This design was run with a modified .lib file in place of the original IHP SG13G2 PDK's. Gate delays, capacitances and power were changed (see the excerpt below), so these are not the results of the original IHP SG13G2. The PDK's .lef, .gds and wire RC files are unchanged.

[src/rtl/id_ex_shift_operand_stage.sv]
// rtl/id_ex_shift_operand_stage.sv - ID/EX register with RAW forwarding feeding the EX shifter.
module id_ex_shift_operand_stage #(
   parameter logic [5:0] FUNCT_SLL  = 6'b000000,
   parameter logic [5:0] FUNCT_SLLV = 6'b000100,
   parameter logic [5:0] SIG_IDLE   = 6'b111111
) (
   input  logic        clk,
   input  logic        reset,
   input  logic        stall,
   input  logic        flush,
   input  logic        id_valid,
   input  logic [5:0]  id_funct,
   input  logic [4:0]  id_rs,
   input  logic [4:0]  id_rt,
   input  logic [4:0]  id_rd,
   input  logic [4:0]  id_shamt,
   input  logic        id_reg_write,
   input  logic [31:0] id_rs_data,
   input  logic [31:0] id_rt_data,
   input  logic        exmem_reg_write,
   input  logic [4:0]  exmem_rd,
   input  logic [31:0] exmem_result,
   input  logic        memwb_reg_write,
   input  logic [4:0]  memwb_rd,
   input  logic [31:0] memwb_result,
   output logic        ex_valid,
   output logic [4:0]  ex_rd,
   output logic        ex_reg_write,
   output logic [31:0] shift_A,
   output logic [31:0] shift_B,
   output logic [5:0]  shift_Signal
);

   logic        valid_q,     valid_d;
   logic [5:0]  funct_q,     funct_d;
   logic [4:0]  rs_q,        rs_d;
   logic [4:0]  rt_q,        rt_d;
   logic [4:0]  rd_q,        rd_d;
   logic [4:0]  shamt_q,     shamt_d;
   logic        reg_write_q, reg_write_d;
   logic [31:0] rs_data_q,   rs_data_d;
   logic [31:0] rt_data_q,   rt_data_d;

   logic [31:0] fwd_rs;
   logic [31:0] fwd_rt;
   logic        is_sll;
   logic        is_sllv;
   logic        unused_rs_hi;

   // Flush only kills valid/reg_write; the data fields keep their old values.
   always_comb begin
      valid_d     = valid_q;
      funct_d     = funct_q;
      rs_d        = rs_q;
      rt_d        = rt_q;
      rd_d        = rd_q;
      shamt_d     = shamt_q;
      reg_write_d = reg_write_q;
      rs_data_d   = rs_data_q;
      rt_data_d   = rt_data_q;
      if (flush) begin
         valid_d     = 1'b0;
         reg_write_d = 1'b0;
      end else if (!stall) begin
         valid_d     = id_valid;
         funct_d     = id_funct;
         rs_d        = id_rs;
         rt_d        = id_rt;
         rd_d        = id_rd;
         shamt_d     = id_shamt;
         reg_write_d = id_reg_write;
         rs_data_d   = id_rs_data;
         rt_data_d   = id_rt_data;
      end
   end

   always_ff @(posedge clk or negedge reset) begin
      if (!reset) begin
         valid_q     <= 1'b0;
         funct_q     <= 6'd0;
         rs_q        <= 5'd0;
         rt_q        <= 5'd0;
         rd_q        <= 5'd0;
         shamt_q     <= 5'd0;
         reg_write_q <= 1'b0;
         rs_data_q   <= 32'd0;
         rt_data_q   <= 32'd0;
      end else begin
         valid_q     <= valid_d;
         funct_q     <= funct_d;
         rs_q        <= rs_d;
         rt_q        <= rt_d;
         rd_q        <= rd_d;
         shamt_q     <= shamt_d;
         reg_write_q <= reg_write_d;
         rs_data_q   <= rs_data_d;
         rt_data_q   <= rt_data_d;
      end
   end

   // Nearer producer (EX/MEM) wins; $0 is hardwired and never forwarded.
   always_comb begin
      fwd_rs = rs_data_q;
      if (exmem_reg_write && (exmem_rd != 5'd0) && (exmem_rd == rs_q)) begin
         fwd_rs = exmem_result;
      end else if (memwb_reg_write && (memwb_rd != 5'd0) && (memwb_rd == rs_q)) begin
         fwd_rs = memwb_result;
      end
   end

   always_comb begin
      fwd_rt = rt_data_q;
      if (exmem_reg_write && (exmem_rd != 5'd0) && (exmem_rd == rt_q)) begin
         fwd_rt = exmem_result;
      end else if (memwb_reg_write && (memwb_rd != 5'd0) && (memwb_rd == rt_q)) begin
         fwd_rt = memwb_result;
      end
   end

   assign is_sll  = (funct_q == FUNCT_SLL);
   assign is_sllv = (funct_q == FUNCT_SLLV);

   always_comb begin
      shift_B = 32'd0;
      if (is_sll) begin
         shift_B = {27'd0, shamt_q};
      end else if (is_sllv) begin
         shift_B = {27'd0, fwd_rs[4:0]};
      end
   end

   always_comb begin
      shift_Signal = funct_q;
      if (!valid_q) begin
         shift_Signal = SIG_IDLE;
      end else if (is_sll || is_sllv) begin
         shift_Signal = 6'b000000;
      end
   end

   // Only the low five bits of rs act as a shift amount.
   assign unused_rs_hi = ^fwd_rs[31:5];

   assign shift_A      = fwd_rt;
   assign ex_valid     = valid_q;
   assign ex_rd        = rd_q;
   assign ex_reg_write = reg_write_q & valid_q;

endmodule

[config.mk]
export PLATFORM = ihp-sg13g2
export DESIGN_NAME = id_ex_shift_operand_stage
export DESIGN_NICKNAME = d
export VERILOG_FILES = /design/src/rtl/id_ex_shift_operand_stage.sv
export SDC_FILE = /design/constraint.sdc
export NUM_CORES = 1
export LEC_CHECK = 0
export ABC_CLOCK_PERIOD_IN_PS = 3600
export BUFFER_PORTS_ARGS = -buffer_cell sg13g2_buf_1
export CAP_MARGIN = 20
export CORE_MARGIN = 22
export CORE_UTILIZATION = 30
export DETAILED_ROUTE_END_ITERATION = 8
export GPL_TIMING_DRIVEN = 0
export LIB_FILES = /design/modified/sg13g2_stdcell_typ_1p20V_25C.lib
export PLACE_DENSITY_LB_ADDON = 0.08
export SLEW_MARGIN = 20
export SYNTH_ARGS = -nofsm -noshare
export SYNTH_HDL_FRONTEND = slang
export SYNTH_SLANG_ARGS = --single-unit
[constraint.sdc]
create_clock -name clk -period 3.6 [get_ports clk]
set_input_delay 0.36 -clock clk [delete_from_list [all_inputs] [get_ports clk]]
set_output_delay 0.36 -clock clk [all_outputs]
set_load 0.02 [all_outputs]
[ihp-sg13g2_excerpts/config.mk]
# From ihp-sg13g2/config.mk (excerpt)
# The design's config.mk overrides what is set with ?=.
export DONT_USE_CELLS += \
sg13g2_lgcp_1 \
sg13g2_sighold \
sg13g2_slgcp_1 \
sg13g2_dfrbp_2
export IO_PLACER_V ?= Metal2
export IO_PLACER_H ?= Metal3
export MIN_ROUTING_LAYER    ?= Metal2
export MAX_ROUTING_LAYER    ?= Metal5
[ihp-sg13g2_excerpts/tech.lef]
# From ihp-sg13g2/lef/sg13g2_tech.lef (excerpt)
LAYER Metal2
  TYPE ROUTING ;
  DIRECTION VERTICAL ;
  PITCH 0.48 ;
  WIDTH 0.20 ;
END Metal2
LAYER Metal3
  TYPE ROUTING ;
  DIRECTION HORIZONTAL ;
  PITCH 0.42 ;
  WIDTH 0.20 ;
END Metal3
LAYER Metal4
  TYPE ROUTING ;
  DIRECTION VERTICAL ;
  PITCH 0.48 ;
  WIDTH 0.20 ;
END Metal4
LAYER Metal5
  TYPE ROUTING ;
  DIRECTION HORIZONTAL ;
  PITCH 0.42 ;
  WIDTH 0.20 ;
END Metal5
# From ihp-sg13g2/lef/sg13g2_stdcell.lef (excerpt)
SITE CoreSite
  CLASS CORE ;
  SIZE 0.48 BY 3.78 ;
END CoreSite
[ihp-sg13g2_excerpts/setRC.tcl]
# From ihp-sg13g2/setRC.tcl (excerpt)
# kohm/um and pF/um, for estimates until the routed wires are extracted.
set_layer_rc -layer Metal2 -resistance 2.53519E-03 -capacitance 1.69121E-04
set_layer_rc -layer Metal3 -resistance 1.54329E-03 -capacitance 1.82832E-04
set_layer_rc -layer Metal4 -resistance 6.31424E-04 -capacitance 1.66454E-04
set_layer_rc -layer Metal5 -resistance 6.84051E-04 -capacitance 8.57431E-05
set_wire_rc -signal -resistance 2.07259E-03 -capacitance 1.73072E-04
set_wire_rc -clock -resistance 2.48603E-03 -capacitance 1.44812E-04
[ihp-sg13g2_excerpts/modified/cells.lib]
/* modified .lib: these are not the original PDK's values */
/* Excerpt of the modified library that the flow read. Cells: for some kinds of gate, the type with
   the most total area after synthesis of run 1. It also covers part of the worst setup path after
   synthesis of run 1. Delay tables are given for some arcs of that path, cut to the rows and
   columns near its slews and loads. Of an arc's conditions, only those that set its delay on the
   path are kept. Further tables are examples, with their first few index points only. Other cells,
   attributes and tables are omitted. */
/* /design/modified/sg13g2_stdcell_typ_1p20V_25C.lib (modified) */
library (sg13g2_stdcell_typ_1p20V_25C) {
  delay_model : table_lookup;
  capacitive_load_unit (1,pf);
  leakage_power_unit : "1pW";
  time_unit : "1ns";
  voltage_unit : "1V";
  nom_voltage : 1.2;
  power_lut_template (POWER_7x7ds1) {
    variable_1 : input_transition_time;
    variable_2 : total_output_net_capacitance;
  }
  lu_table_template (TIMING_DELAY_7x7ds1) {
    variable_1 : input_net_transition;
    variable_2 : total_output_net_capacitance;
  }
  power_lut_template (passive_POWER_7x1ds1) {
    variable_1 : input_transition_time;
  }
  cell (sg13g2_a21o_1) {
    area : 12.7008;
    pin (X) {
      direction : "output";
      function : "((A1*A2)+B1)";
      max_capacitance : 0.3;
      timing () {
        related_pin : "A1";
        timing_sense : positive_unate;
        timing_type : combinational;
        when : "!B1";
        cell_fall (TIMING_DELAY_7x7ds1) {
          index_1 ("0.0186, 0.0966");
          index_2 ("0.001, 0.0234, 0.039");
          values ( \
            "0.153692, 0.259969, 0.319603", \
            "0.203596, 0.311004, 0.370932" \
          );
        }
      }
    }
    pin (A1) {
      direction : "input";
      capacitance : 0.00288063;
    }
    pin (A2) {
      direction : "input";
      capacitance : 0.00297578;
    }
    pin (B1) {
      direction : "input";
      capacitance : 0.00278953;
    }
  }
  cell (sg13g2_a221oi_1) {
    area : 14.5152;
    cell_leakage_power : 176.799;
    pin (Y) {
      direction : "output";
      function : "!((A1*A2)+(B1*B2)+C1)";
      max_capacitance : 0.3;
      timing () {
        related_pin : "B2";
        timing_sense : negative_unate;
        timing_type : combinational;
        when : "(A1 * !A2 * B1 * !C1)";
        cell_rise (TIMING_DELAY_7x7ds1) {
          index_1 ("0.0186, 0.0966, 0.174");
          index_2 ("0.001, 0.0234, 0.039");
          values ( \
            "0.179251, 0.512523, 0.741736", \
            "0.227566, 0.563775, 0.793544", \
            "0.263007, 0.608449, 0.838497" \
          );
        }
      }
    }
    pin (A1) {
      direction : "input";
      capacitance : 0.00314454;
    }
    pin (A2) {
      direction : "input";
      capacitance : 0.00318262;
    }
    pin (B1) {
      direction : "input";
      capacitance : 0.0031;
    }
    pin (B2) {
      direction : "input";
      capacitance : 0.00320183;
    }
    pin (C1) {
      direction : "input";
      capacitance : 0.00302725;
    }
  }
  cell (sg13g2_and2_1) {
    area : 9.072;
    cell_leakage_power : 173.389;
    pin (X) {
      direction : "output";
      function : "(A*B)";
      max_capacitance : 0.3;
      timing () {
        related_pin : "A";
        timing_sense : positive_unate;
        timing_type : combinational;
        cell_rise (TIMING_DELAY_7x7ds1) {
          index_1 ("0.0186, 0.0966, 0.174");
          index_2 ("0.001, 0.0234");
          values ( \
            "0.11138, 0.226938", \
            "0.165458, 0.282652", \
            "0.200946, 0.319528" \
          );
        }
      }
    }
    pin (A) {
      direction : "input";
      capacitance : 0.00221203;
    }
    pin (B) {
      direction : "input";
      capacitance : 0.00220642;
    }
  }
  cell (sg13g2_buf_1) {
    area : 7.2576;
    cell_leakage_power : 121.349;
    pin (X) {
      direction : "output";
      function : "A";
      max_capacitance : 0.3;
      internal_power () {
        related_pin : "A";
        rise_power (POWER_7x7ds1) {
          index_1 ("0.0186, 0.0966, 0.174");
          index_2 ("0.001, 0.0234, 0.039");
          values ( \
            "0.00628586, 0.00673686, 0.00672528", \
            "0.00598735, 0.00635702, 0.0064415", \
            "0.00602914, 0.00630033, 0.00630981" \
          );
        }
      }
    }
    pin (A) {
      direction : "input";
      capacitance : 0.00224076;
    }
  }
  cell (sg13g2_buf_4) {
    area : 14.5152;
    pin (X) {
      direction : "output";
      function : "A";
      max_capacitance : 1.2;
      timing () {
        related_pin : "A";
        timing_sense : positive_unate;
        timing_type : combinational;
        cell_fall (TIMING_DELAY_7x7ds1) {
          index_1 ("0.0186, 0.0966, 0.174");
          index_2 ("0.001, 0.0936");
          values ( \
            "0.101785, 0.206433", \
            "0.162748, 0.26904", \
            "0.202976, 0.312668" \
          );
        }
      }
    }
    pin (A) {
      direction : "input";
      capacitance : 0.00366513;
    }
  }
  cell (sg13g2_dfrbpq_1) {
    area : 48.9888;
    cell_leakage_power : 719.828;
    pin (Q) {
      direction : "output";
      function : "IQ";
      max_capacitance : 0.3;
      timing () {
        related_pin : "CLK";
        timing_sense : non_unate;
        timing_type : rising_edge;
        cell_rise (TIMING_DELAY_7x7ds1) {
          index_1 ("0.0186, 0.0966, 0.174");
          index_2 ("0.001, 0.0234, 0.039");
          values ( \
            "0.246973, 0.350058, 0.418498", \
            "0.306335, 0.410329, 0.478952", \
            "0.346892, 0.450695, 0.5193" \
          );
        }
      }
    }
    pin (CLK) {
      direction : "input";
      capacitance : 0.00238192;
      internal_power () {
        rise_power (passive_POWER_7x1ds1) {
          index_1 ("0.0186, 0.0966");
          values ( \
            "0.0141399, 0.0136454" \
          );
        }
      }
    }
    pin (D) {
      direction : "input";
      capacitance : 0.00122087;
    }
    pin (RESET_B) {
      direction : "input";
      capacitance : 0.00437453;
    }
    ff (IQ,IQN) {
      clear : "RESET_B'";
      clocked_on : "CLK";
      next_state : "D";
    }
  }
  cell (sg13g2_inv_1) {
    area : 5.4432;
    cell_leakage_power : 44.1022;
    pin (Y) {
      direction : "output";
      function : "!(A)";
      max_capacitance : 0.3;
      timing () {
        related_pin : "A";
        timing_sense : negative_unate;
        timing_type : combinational;
        cell_rise (TIMING_DELAY_7x7ds1) {
          index_1 ("0.0186, 0.0966");
          index_2 ("0.001, 0.0234");
          values ( \
            "0.0368108, 0.151965", \
            "0.0713018, 0.228008" \
          );
        }
      }
    }
    pin (A) {
      direction : "input";
      capacitance : 0.00237998;
    }
  }
  cell (sg13g2_mux2_1) {
    area : 18.144;
    cell_leakage_power : 261.119;
    pin (X) {
      direction : "output";
      function : "(!S*A0)+(S*A1)";
      max_capacitance : 0.3;
      timing () {
        related_pin : "A0";
        timing_sense : positive_unate;
        timing_type : combinational;
        cell_rise (TIMING_DELAY_7x7ds1) {
          index_1 ("0.0186, 0.0966, 0.174");
          index_2 ("0.001, 0.0234");
          values ( \
            "0.0793178, 0.150218", \
            "0.114972, 0.186207", \
            "0.139235, 0.211366" \
          );
        }
      }
      internal_power () {
        related_pin : "S";
        rise_power (POWER_7x7ds1) {
          index_1 ("0.0186, 0.0966");
          index_2 ("0.001, 0.0234");
          values ( \
            "0.0117998, 0.0122946", \
            "0.0116811, 0.0121507" \
          );
        }
      }
    }
    pin (A0) {
      direction : "input";
      capacitance : 0.0030308;
    }
    pin (A1) {
      direction : "input";
      capacitance : 0.00314422;
    }
    pin (S) {
      direction : "input";
      capacitance : 0.00550484;
    }
  }
  cell (sg13g2_nand2b_1) {
    area : 9.072;
    cell_leakage_power : 167.203;
    pin (Y) {
      direction : "output";
      function : "!(!A_N*B)";
      max_capacitance : 0.3;
      timing () {
        related_pin : "A_N";
        timing_sense : positive_unate;
        timing_type : combinational;
        cell_rise (TIMING_DELAY_7x7ds1) {
          index_1 ("0.0186, 0.0966, 0.174");
          index_2 ("0.001, 0.0234, 0.039");
          values ( \
            "0.0890737, 0.201033, 0.275454", \
            "0.146104, 0.259039, 0.33378", \
            "0.182072, 0.29604, 0.370663" \
          );
        }
      }
    }
    pin (A_N) {
      direction : "input";
      capacitance : 0.00165921;
    }
    pin (B) {
      direction : "input";
      capacitance : 0.00223877;
    }
  }
  cell (sg13g2_nor4_2) {
    area : 21.7728;
    cell_leakage_power : 135.684;
    pin (Y) {
      direction : "output";
      function : "!(A+B+C+D)";
      max_capacitance : 0.6;
      timing () {
        related_pin : "A";
        timing_sense : negative_unate;
        timing_type : combinational;
        cell_rise (TIMING_DELAY_7x7ds1) {
          index_1 ("0.0186, 0.0966");
          index_2 ("0.001, 0.0468");
          values ( \
            "0.164582, 0.571449", \
            "0.202257, 0.609938" \
          );
        }
      }
    }
    pin (A) {
      direction : "input";
      capacitance : 0.00431916;
    }
    pin (B) {
      direction : "input";
      capacitance : 0.00428787;
    }
    pin (C) {
      direction : "input";
      capacitance : 0.00425404;
    }
    pin (D) {
      direction : "input";
      capacitance : 0.00415048;
    }
  }
  cell (sg13g2_o21ai_1) {
    area : 9.072;
    cell_leakage_power : 144.37;
    pin (Y) {
      direction : "output";
      function : "!((A1+A2)*B1)";
      max_capacitance : 0.3;
      timing () {
        related_pin : "A1";
        timing_sense : negative_unate;
        timing_type : combinational;
        cell_rise (TIMING_DELAY_7x7ds1) {
          index_1 ("0.0186, 0.0966, 0.174");
          index_2 ("0.001, 0.0234");
          values ( \
            "0.110288, 0.368985", \
            "0.157325, 0.422453", \
            "0.187909, 0.468212" \
          );
        }
      }
    }
    pin (A1) {
      direction : "input";
      capacitance : 0.00306811;
    }
    pin (A2) {
      direction : "input";
      capacitance : 0.00303995;
    }
    pin (B1) {
      direction : "input";
      capacitance : 0.00292076;
    }
  }
  cell (sg13g2_or4_1) {
    area : 14.5152;
    cell_leakage_power : 106.734;
    pin (X) {
      direction : "output";
      function : "(A+B+C+D)";
      max_capacitance : 0.3;
      timing () {
        related_pin : "A";
        timing_sense : positive_unate;
        timing_type : combinational;
        cell_rise (TIMING_DELAY_7x7ds1) {
          index_1 ("0.0186, 0.0966, 0.174");
          index_2 ("0.001, 0.0234, 0.039");
          values ( \
            "0.086464, 0.175604, 0.232161", \
            "0.141606, 0.230551, 0.287127", \
            "0.179711, 0.270236, 0.326606" \
          );
        }
      }
    }
    pin (A) {
      direction : "input";
      capacitance : 0.00284664;
    }
    pin (B) {
      direction : "input";
      capacitance : 0.00274687;
    }
    pin (C) {
      direction : "input";
      capacitance : 0.00271083;
    }
    pin (D) {
      direction : "input";
      capacitance : 0.00262052;
    }
  }
  cell (sg13g2_tielo) {
    area : 7.2576;
    cell_leakage_power : 49.7493;
    pin (L_LO) {
      direction : "output";
      function : "0";
    }
  }
  cell (sg13g2_xnor2_1) {
    area : 14.5152;
    cell_leakage_power : 270.726;
    pin (Y) {
      direction : "output";
      function : "!(A^B)";
      max_capacitance : 0.3;
      timing () {
        related_pin : "A";
        timing_sense : non_unate;
        timing_type : combinational;
        cell_rise (TIMING_DELAY_7x7ds1) {
          index_1 ("0.0186, 0.0966, 0.174");
          index_2 ("0.001, 0.0234, 0.039");
          values ( \
            "0.102809, 0.352324, 0.522296", \
            "0.154862, 0.413122, 0.583781", \
            "0.187199, 0.465634, 0.637767" \
          );
        }
      }
    }
    pin (A) {
      direction : "input";
      capacitance : 0.00460987;
    }
    pin (B) {
      direction : "input";
      capacitance : 0.00417241;
    }
  }
}
(results with the modified .lib)
### The excerpt's cells in the synthesized netlist of run 1

Cells by type
* dfrbpq_1: count 65, total area 3184.3 um^2
* mux2_1: count 119, total area 2159.1 um^2
* buf_1: count 36, total area 261.3 um^2
* xnor2_1: count 10, total area 145.2 um^2
* nand2b_1: count 11, total area 99.8 um^2
* a221oi_1: count 6, total area 87.1 um^2
* nor4_2: count 4, total area 87.1 um^2
* o21ai_1: count 9, total area 81.6 um^2
* a21o_1: count 5, total area 63.5 um^2
* buf_4: count 4, total area 58.1 um^2
* inv_1: count 8, total area 43.5 um^2
* and2_1: count 3, total area 27.2 um^2
* or4_1: count 1, total area 14.5 um^2
* tielo: count 1, total area 7.3 um^2
* other types (16): count 55, total area 633.0 um^2
* all cells: count 337, total area 6952.6 um^2

### Worst setup path after synthesis of run 1, arc by arc

No wires, ideal clock.

* path kind: input to output
* arrival at the input port: 0.3600 ns

Arc by arc
* nor4_2: arc A -> Y, edge in and out fall -> rise, input transition 0.0000 ns, fanout 2, load capacitance 0.0065 pF, cell delay 0.2046 ns, arrival at the output 0.5646 ns
* a221oi_1: arc A2 -> Y, edge in and out rise -> fall, input transition 0.1719 ns, fanout 1, load capacitance 0.0035 pF, cell delay 0.2074 ns, arrival at the output 0.7720 ns
* buf_4: arc A -> X, edge in and out fall -> fall, input transition 0.1432 ns, fanout 10, load capacitance 0.0252 pF, cell delay 0.2153 ns, arrival at the output 0.9872 ns
* a21o_1: arc A1 -> X, edge in and out fall -> fall, input transition 0.0625 ns, fanout 1, load capacitance 0.0031 pF, cell delay 0.1919 ns, arrival at the output 1.1792 ns
* a221oi_1: arc B2 -> Y, edge in and out fall -> rise, input transition 0.0472 ns, fanout 1, load capacitance 0.0017 pF, cell delay 0.2072 ns, arrival at the output 1.3863 ns
* nand2b_1: arc A_N -> Y, edge in and out rise -> rise, input transition 0.1544 ns, fanout 1, load capacitance 0.0200 pF, cell delay 0.2694 ns, arrival at the output 1.6557 ns

* arrival time: 1.6557 ns
* data required time: 3.2400 ns
* slack: 1.5843 ns

(results with the modified .lib)
==> impl_metrics.csv, run 1 <==
group,metric,value,unit
status,outcome,"finished with violations",
status,violations,"fanout limit",
timing,period_needed,3.233,ns
layout,syn2layout_area_growth,38.28,%
floorplan,initial_core_util,30.32,%
worst_setup_path,cp_num_buf_inv,4,
layout,fillers,1453,
timing,tightest_slew,0.5310,ns
global_routing,grt_pass1_vias,3575,
route,drc,0,
cts,clk_pin_slew,0.05,ns
global_routing,grt_pass1_wl,28860,um
layout,drive_gt1_share,8.809,%
cts,clock-root-buffer,"buf_8",
floorplan,dieArea,38510,um2
timing,drv_fanout,1,
power_and_ir_drop,seq_power_share,48.1,%
timing,setup_tns,0,ns
timing,rsz0062_at_grt,"no",
worst_setup_path,cp_cell_sequence,"xor2_1, nor3_1, nand4_1, buf_4, buf_8, buf_1, mux2_1, mux2_1, buf_1",
logic_synthesis,ys_seq_area_share,45.80,%
hold_path,hp-class,"primary input to flop",
global_routing,antenna_found_initial,0,
logic_synthesis,syn_inst,337,
placed_design,gp_congestion,0.6022,
route,post_drt_wl_per_cell,32.54,um
worst_setup_path,arrival,2.87,ns
worst_setup_path,slowest_delay,0.33,ns
timing,finalCritPeriodShare,89.82,%
logic_synthesis,ys_ff_latch,65,
route,wl,19950,um
power_and_ir_drop,internal_power,2.464,mW
floorplan,core-area,22930,um2
power_and_ir_drop,power_density,307.2,nW/um2
power_and_ir_drop,combPwrFrac,14.4,%
layout,multi_input_area,3231,um2
logic_synthesis,synth_area_leaders,"dfrbpq_1 46%, mux2_1 31%, buf_1 3.8%",
route,routed_via_density,5.135,
route,first_iter_violations,84,
route,metal3_length,9450,um
route,antenna_left,0,
cts,holdBufCountCts,0,
power_and_ir_drop,p_total,2.954,mW
timing,skew,0,ns
cts,cts_tree,"done",
cts,cts.sinks,65,
layout,final_nets,772,
power_and_ir_drop,peakVddDrop,0.01343,V
logic_synthesis,yosys.area.top_type,"dfrbpq_1",
placed_design,hpwl,17060,um
power_and_ir_drop,swShare,16.54,%
placed_design,portBuffers,194,
worst_setup_path,cp_top_family,"buffers and inverters",
worst_setup_path,crit_fanout,8,
layout,seq_area,3184,um2
power_and_ir_drop,p_switching,488.6,uW
timing,relSlewSlack,78.82,%
cts,htree_levels,4,
power_and_ir_drop,clkPwrFrac,37.4,%
floorplan,fp-row-count,40,
global_routing,grtUsageTotal,6.990,%
layout,diodes,0,
floorplan,tapCellCount,0,
timing,finalHoldViolCount,0,
route,vias,3148,
logic_synthesis,synth_top_area_share,45.80,%
flow_run,maxCapViolCount,0,
logic_synthesis,syn_avg_cell_area,20.63,um2
worst_setup_path,endpoint_kind,"output port",
layout,final_cell_mix,"251 x buf_1, 119 x mux2_1, 65 x dfrbpq_1",
floorplan,die_h,196.2,um
route,dr.pass1.iters,4,
logic_synthesis,synth_area,6953,um2
global_routing,grt_overflow,0,
worst_setup_path,cp.required,3.24,ns
logic_synthesis,synth_cell_types,30,
cts,clk_latency,0.51,ns
layout,final_common_cell,"buf_1",
global_routing,grt_max_degree,17,
worst_setup_path,worstSetupPathType,"flop to output port",
worst_setup_path,critical_path.slowest_cell,"dfrbpq_1",
timing,fmax,309.3,MHz
floorplan,die_x,196.2,um
timing,setup_viol,0,
worst_setup_path,cp-start-kind,"flop",
layout,stdcell_area,9615,um2
floorplan,io_pins,249,
power_and_ir_drop,power.leakage,806.6,nW
logic_synthesis,yosysWarnings,1,
cts,cts_buffers,17,
route,wl_metal4,40,um
route,metal2_length,10460,um
timing,maxSlewViolCount,0,
cts,cts_buffer_depth,2,
placed_design,place_area,8724,um2
area by class of cell:
cell class | instances | area share, %
multi-input cells | 214 | 33.61
flip-flops and latches | 65 | 33.12
repair buffers | 218 | 16.51
clock buffers | 32 | 9.209
plain buffers | 48 | 4.982
tie cells | 27 | 2.038
inverters | 9 | 0.5284
worst reg2reg max path, delay by kind of cell, from the launching register on:
family          cells  stage delay (ns)
flops               1             0.29
buf+inv             1             0.25
simple gates        1             0.16
compound gates      1             0.13
registers in the layout, indices dropped and copies added, names as in the netlist:
register / flops
rt_data_q: 32
funct_q: 6
ex_rd: 5
rs_data_q: 5
rs_q: 5
rt_q: 5
shamt_q: 5
ex_valid: 1
reg_write_q: 1
cells in the mapped netlist:
library cell	count
a21o_1	5
a21oi_1	3
a221oi_1	6
a22oi_1	5
and2_1	3
buf_1	36
buf_2	2
buf_4	4
buf_8	6
dfrbpq_1	65
inv_1	8
inv_2	1
mux2_1	119
mux2_2	1
nand2_1	12
nand2b_1	11
nand3_1	8
nand4_1	1
nor2_1	2
nor2_2	1
nor2b_1	1
nor3_1	1
nor4_1	1
nor4_2	4
o21ai_1	9
or2_1	1
or4_1	1
tielo	1
xnor2_1	10
xor2_1	9
cells by family (layout without fill, tap and decap cells):
| logic type | after synthesis | count (layout) | share of synthesized area [%] |
|---|---|---|---|
| flip-flops | 65 | 65 | 45.80 |
| XOR/XNOR | 19 | 19 | 3.967 |
| multiplexers | 120 | 120 | 31.34 |
| buffers and inverters | 57 | 307 | 7.620 |
| other | 1 | 27 | 0.1044 |
| AND/OR/NAND/NOR | 47 | 47 | 6.655 |
| AO/OA/AOI/OAI | 28 | 28 | 4.512 |
power groups by stage:
| stage | combinational (mW) | sequential, mW | clock (mW) |
|---|---|---|---|
| finish | 0.426 | 1.42 | 1.11 |
| detailed placement | 0.428 | 1.44 | 0 |
| CTS | 0.430 | 1.42 | 1.13 |
| floorplan | 0.291 | 1.43 | 0 |
| global route | 0.464 | 1.43 | 1.16 |
| global placement | 0.417 | 1.45 | 0 |
per-layer routing:
layer	GRT usage, %	vias up	part of all wire, %
Metal3	11.73	12	47
Metal1	-	1724	-
Metal2	16.76	1412	52
Metal4	0	0	0.20
Metal5	0	-	0
stage by stage:
step	instances	hold WS (ns)	utilization (%)	setup slack (ns)
CTS	613	0.06549	41.90	0.1236
finish	613	0.09031	41.92	0.3665
detailed placement	581	0.4386	38.04	0.5652
floorplan	363	0.4240	-	1.584
global route	613	0.04810	41.92	0.008115
global placement	557	0.4319	37.28	0.07959
what timing repair did:
item                                    CTS  global route
setup buffers                             0             0
endpoints found under the hold margin     0             0
resized for setup                         0             3
endpoints found under the setup margin    0            24
path summary, 6_finish.rpt:
kind / from / endpoint / slack, ns / depth (start not counted)
setup / recovery: rt_q[0] / shift_A[1] / 0.37 / 9
hold / removal: id_rt_data[27] / rt_data_q[27] / 0.09 / 2
setup reg to reg: ex_valid / ex_valid / 2.56 / 3
hold reg to reg: ex_rd[1] / ex_rd[1] / 0.46 / 1
max in group asynchronous: reset / rs_data_q[3] / 1.82 / 4
min in group asynchronous: reset / shamt_q[1] / 0.75 / 2
Power figures use the tool's default switching activity.
==> run 2, diff against run 1 <==
CORE_MARGIN = 25   (was 22)
GPL_TIMING_DRIVEN = default   (was 0)
TNS_END_PERCENT = 20   (was default)
(results with the modified .lib)
==> run 2 against run 1 <==
Compared with the run above: final area decreased by 3.9%; clock power about the same; total power decreased by 0.85%; flip-flop and latch count unchanged; the run still ends with fanout limit unresolved; non-clock buffer count decreased by 35; sequential power about the same.
==> impl_metrics.csv, run 2 (same netlist as run 1, synthesis figures left out) <==
group,metric,value,unit
layout,final_nets,737,
hold_path,hp-class,"primary input to flop",
floorplan,dieArea,40900,um2
layout,final_cell_mix,"224 x buf_1, 119 x mux2_1, 65 x dfrbpq_1",
worst_setup_path,crit_fanout,6,
timing,fmax,307.6,MHz
timing,maxSlewViolCount,0,
timing,finalCritPeriodShare,90.31,%
placed_design,hpwl,16880,um
layout,largest_register_ffs,32,
flow_run,maxCapViolCount,0,
power_and_ir_drop,power_density,317.0,nW/um2
worst_setup_path,endpoint,"shift_B[1]",
layout,regMostFlops,"rt_data_q",
floorplan,die_h,202.2,um
timing,relSlewSlack,74.29,%
layout,seq_area,3184,um2
cts,htree_levels,4,
cts,cts_buffer_depth,2,
worst_setup_path,worstRegToRegCells,3,
floorplan,initial_core_util,31.09,%
timing,period_needed,3.251,ns
global_routing,grtUsageTotal,6.340,%
cts,clk_latency,0.50,ns
cts,clock-root-buffer,"buf_8",
floorplan,tapCellCount,0,
layout,fin_cells,578,
worst_setup_path,startpoint,"rs_q[2]",
route,first_iter_violations,90,
timing,finalHoldViolCount,0,
layout,fillers,1407,
floorplan,core-area,22360,um2
placed_design,place_ws,0.5724,ns
worst_setup_path,cp-start-kind,"flop",
timing,drv_fanout,1,
cts,clk_pin_slew,0.05,ns
timing,skew,0,ns
route,wl,19500,um
global_routing,grt_max_degree,17,
route,drc,0,
floorplan,fp-row-count,39,
timing,rsz0062_at_grt,"yes",
layout,syn2layout_area_growth,32.85,%
route,vias,3007,
status,violations,"fanout limit",
global_routing,grt_overflow,0,
route,antenna_left,0,
route,dr.pass1.iters,4,
worst_setup_path,endpoint_kind,"output port",
worst_setup_path,reg2reg_to,"ex_valid",
placed_design,portBuffers,194,
layout,multi_input_area,3231,um2
timing,setup_viol,0,
cts,cts.sinks,65,
power_and_ir_drop,power.leakage,790.7,nW
timing,finalWorstSetupSlack,0.3489,ns
worst_setup_path,worstSetupPathType,"flop to output port",
cts,cts_tree,"done",
layout,stdcell_area,9237,um2
route,routed_via_density,5.202,
worst_setup_path,crit-reg2reg-launch,"ex_valid",
global_routing,antenna_found_initial,0,
worst_setup_path,cp.required,3.24,ns
worst_setup_path,arrival,2.89,ns
timing,fin_hold_ws,0.09284,ns
global_routing,grt_pass1_vias,3488,
floorplan,die_x,202.2,um
timing,tightest_slew,0.6446,ns
placed_design,gp_congestion,0.5921,
global_routing,grt_pass1_wl,28040,um
power_and_ir_drop,peakVddDrop,0.003025,V
placed_design,place_inst,546,
floorplan,io_pins,249,
cts,cts_buffers,17,
layout,final_common_cell,"buf_1",
cts,cts_setup_buffers,0,
layout,reg.largest.list,"rt_data_q (32), funct_q (6)",
layout,drive_gt1_share,7.958,%
worst_setup_path,rrSetupSlack,2.54,ns
status,outcome,"finished with violations",
layout,diodes,0,
route,post_drt_wl_per_cell,33.74,um
placed_design,place_area,8346,um2
==> run 2: cell types whose count changed in the layout (fill, tap and decap cells not counted) <==
cell,change
buf_1,-27
buf_8,-6
buf_4,-4
buf_2,+2
==> run 2: layout make-up <==
type	instances	area share, %
flip-flops and latches	65	34.47
multi-input cells	214	34.98
clock buffers	32	9.586
repair buffers	231	18.29
tie cells	27	2.121
inverters	9	0.5500
==> run 2: routing by layer <==
layer | wire [um] | GRT usage (%) | up-vias | share of wire [%]
Metal1 | - | - | 1660 | -
Metal2 | 9707 | 14.03 | 1333 | 50
Metal3 | 9698 | 11.47 | 14 | 50
Metal4 | 97 | 0.08447 | 0 | 0.50
Metal5 | 0 | 0 | - | 0
==> run 2: metrics by stage <==
stage | utilization [%] | total power, mW | setup TNS [ns]
CTS | 41.29 | 2.959 | 0
global route | 41.31 | 3.033 | -0.01378
finish | 41.31 | 2.928 | 0
floorplan | - | 1.724 | 0
detailed placement | 37.33 | 1.850 | 0
global placement | 37.33 | 1.848 | 0
==> run 2: worst max-delay path, stage by stage, from the launching register on <==
cell and delay, ns:
dfrbpq_1 0.35, nand2_1 0.13, a221oi_1 0.59, buf_2 0.38, nand3_1 0.18, a221oi_1 0.26
nand2b_1 0.22, buf_1 0.28
==> run 2: how the worst min path moves through the flow <==
| stage | slack [ns] | cells after the start | start | to |
|---|---|---|---|---|
| 5_1_grt | 0.05 | 2 | id_rd[0] | ex_rd[0] |
| 3_3_place_gp | 0.43 | 1 | ex_rd[4] | ex_rd[4] |
| 4_1_cts | 0.07 | 2 | id_rt_data[30] | rt_data_q[30] |
| 2_1_floorplan | 0.42 | 1 | rt_data_q[26] | rt_data_q[26] |
| 6_report | 0.09 | 2 | id_rt_data[30] | rt_data_q[30] |
| 3_5_place_dp | 0.44 | 1 | ex_rd[3] | ex_rd[3] |
==> run 2: report_power, final <==
group / switching [mW] / total, mW / internal (mW)
combinational: 0.174 / 0.408 / 0.234
sequential: 0.0369 / 1.42 / 1.38
clock: 0.265 / 1.10 / 0.833
==> run 2: repair_timing <==
item | in CTS | in global routing
hold buffers | 0 | 0
endpoints found under the setup margin | 0 | 10
resized for setup | 0 | 3
==> run 3, diff against run 2 <==
CELL_PAD_IN_SITES_DETAIL_PLACEMENT = 1   (was default)
CELL_PAD_IN_SITES_GLOBAL_PLACEMENT = 1   (was default)
CORE_MARGIN = 17   (was 25)
(results with the modified .lib)
==> run 3 against run 2 <==
Compared with the run above: register-to-register slack improved by 0.02 ns; utilization rose by 0.35 points; flip-flop and latch count did not move; largest power group unchanged; critical endpoint is now shift_A[9]; setup slack improved by 0.071 ns; worst hold slack got worse by 0.0039 ns; die area fell by 15%; sequential power barely moved; wire length fell by 2.7%; first-iteration DRC count rose by 3.3%; maximum frequency rose by 2.2%; the flow still finishes with violations (fanout limit).
==> impl_metrics.csv, run 3 (same netlist as run 1, synthesis figures left out) <==
group,metric,value,unit
status,outcome,"finished with violations",
status,violations,"fanout limit",
floorplan,die_h,186.2,um
layout,final_nets,744,
timing,period_needed,3.180,ns
worst_setup_path,cpMostUsedCell,"buf_1",
worst_setup_path,worstSetupPathType,"flop to output port",
worst_setup_path,cp.required,3.24,ns
layout,reg.largest.list,"rt_data_q (32), funct_q (6)",
flow_run,maxCapViolCount,0,
layout,largest_register_ffs,32,
placed_design,portBuffers,194,
global_routing,grt_pass1_wl,27650,um
cts,clk_latency,0.51,ns
route,wl_metal4,71,um
cts,cts_tree,"done",
timing,fmax,314.5,MHz
route,first_iter_violations,93,
cts,cts.sinks,65,
cts,post_cts_resized,0,
placed_design,place_inst,551,
power_and_ir_drop,power_density,315.4,nW/um2
route,drc,0,
timing,tightest_slew,0.5213,ns
timing,skew,0,ns
floorplan,die_x,186.2,um
power_and_ir_drop,peakVddDrop,0.001400,V
timing,finalHoldViolCount,0,
global_routing,grt_max_degree,17,
route,dr.pass1.iters,4,
placed_design,hpwl,16050,um
global_routing,grt_overflow,0,
cts,cts_buffers,17,
route,vias,3085,
worst_setup_path,cp_cell_sequence,"xnor2_1, nand3_1, nor4_1, buf_8, buf_1, mux2_1, buf_1",
global_routing,grtUsageTotal,7.311,%
floorplan,tapCellCount,0,
global_routing,grt_pass1_vias,3615,
route,wl,18970,um
floorplan,core-area,22360,um2
cts,htree_levels,4,
worst_setup_path,critical_path.slowest_cell,"buf_1",
hold_path,hp-class,"primary input to flop",
worst_setup_path,endpoint_kind,"output port",
route,post_drt_wl_per_cell,32.42,um
global_routing,antenna_found_initial,0,
worst_setup_path,cp_num_buf_inv,3,
route,metal2_length,10340,um
worst_setup_path,cp-start-kind,"flop",
timing,setup_viol,0,
cts,clk_pin_slew,0.05,ns
layout,fin_cells,585,
layout,diodes,0,
layout,regMostFlops,"rt_data_q",
worst_setup_path,arrival,2.82,ns
route,routed_via_density,5.274,
worst_setup_path,cp_top_family,"buffers and inverters",
layout,final_common_cell,"buf_1",
floorplan,dieArea,34680,um2
layout,final_cell_mix,"232 x buf_1, 119 x mux2_1, 65 x dfrbpq_1",
floorplan,io_pins,249,
power_and_ir_drop,p_total,2.938,mW
route,metal3_length,8552,um
worst_setup_path,slowest_delay,0.39,ns
cts,clock-root-buffer,"buf_8",
timing,setup_tns,0,ns
route,antenna_left,0,
timing,drv_fanout,1,
layout,syn2layout_area_growth,33.98,%
worst_setup_path,crit_fanout,8,
timing,rsz0062_at_grt,"no",
floorplan,initial_core_util,31.09,%
placed_design,gp_congestion,0.5276,
layout,drive_gt1_share,7.692,%
timing,maxSlewViolCount,0,
power_and_ir_drop,power.leakage,752.5,nW
timing,finalCritPeriodShare,88.33,%
timing,relSlewSlack,79.21,%
cts,cts_buffer_depth,2,
floorplan,fp-row-count,39,
run 3: stage by stage:
stage	hold slack, ns	area [um2]	utilization (%)	setup WS, ns
floorplan	0.4240	7141	-	1.584
global placement	0.4382	8413	37.63	0.6018
detailed placement	0.4389	8413	37.63	0.5519
CTS	0.06175	9299	41.59	0.1242
global route	0.04928	9315	41.66	0.1780
finish	0.08896	9315	41.66	0.4200
run 3: path summary, 6_finish.rpt:
| kind | startpoint | end | slack, ns | depth (start not counted) |
|---|---|---|---|---|
| worst max register to register | ex_valid | ex_valid | 2.56 | 3 |
| min in group asynchronous | reset | rt_data_q[10] | 0.50 | 1 |
| max in group asynchronous | reset | rs_q[0] | 2.23 | 3 |
| worst min-delay path | id_rt_data[14] | rt_data_q[14] | 0.09 | 2 |
| worst min register to register | rt_data_q[16] | rt_data_q[16] | 0.46 | 1 |
| worst max-delay path | rt_q[4] | shift_A[9] | 0.42 | 7 |
run 3: layer usage:
metal	part of all wire, %	track usage (%)
Metal2	55	18.34
Metal3	45	11.62
Metal5	0	0
Metal4	0.37	0
run 3: where the power goes:
| group | switching (mW) | internal [mW] |
|---|---|---|
| registers | 0.0398 | 1.38 |
| clock network | 0.267 | 0.835 |
| logic | 0.175 | 0.237 |
| total | 0.482 | 2.46 |
run 3: worst reg2reg max path, delay by kind of cell (launching register included):
kind / cells / stage delay [ns]
AO/OA/AOI/OAI: 1 / 0.14
AND/OR/NAND/NOR: 1 / 0.15
flip-flops: 1 / 0.29
buffers and inverters: 1 / 0.25
run 3: repair_timing:
item	in CTS	in global routing
hold buffers	0	0
setup buffers	0	2
setup endpoints to repair	0	5
run 3: area by class of cell:
| cell class | instances | area, um2 |
|---|---|---|
| tie cells | 27 | 196.0 |
| repair buffers | 238 | 1767 |
| flip-flops and latches | 65 | 3184 |
| fillers | 1543 | 13050 |
| multi-input cells | 214 | 3231 |
| inverters | 9 | 50.80 |
| clock buffers | 32 | 885.4 |
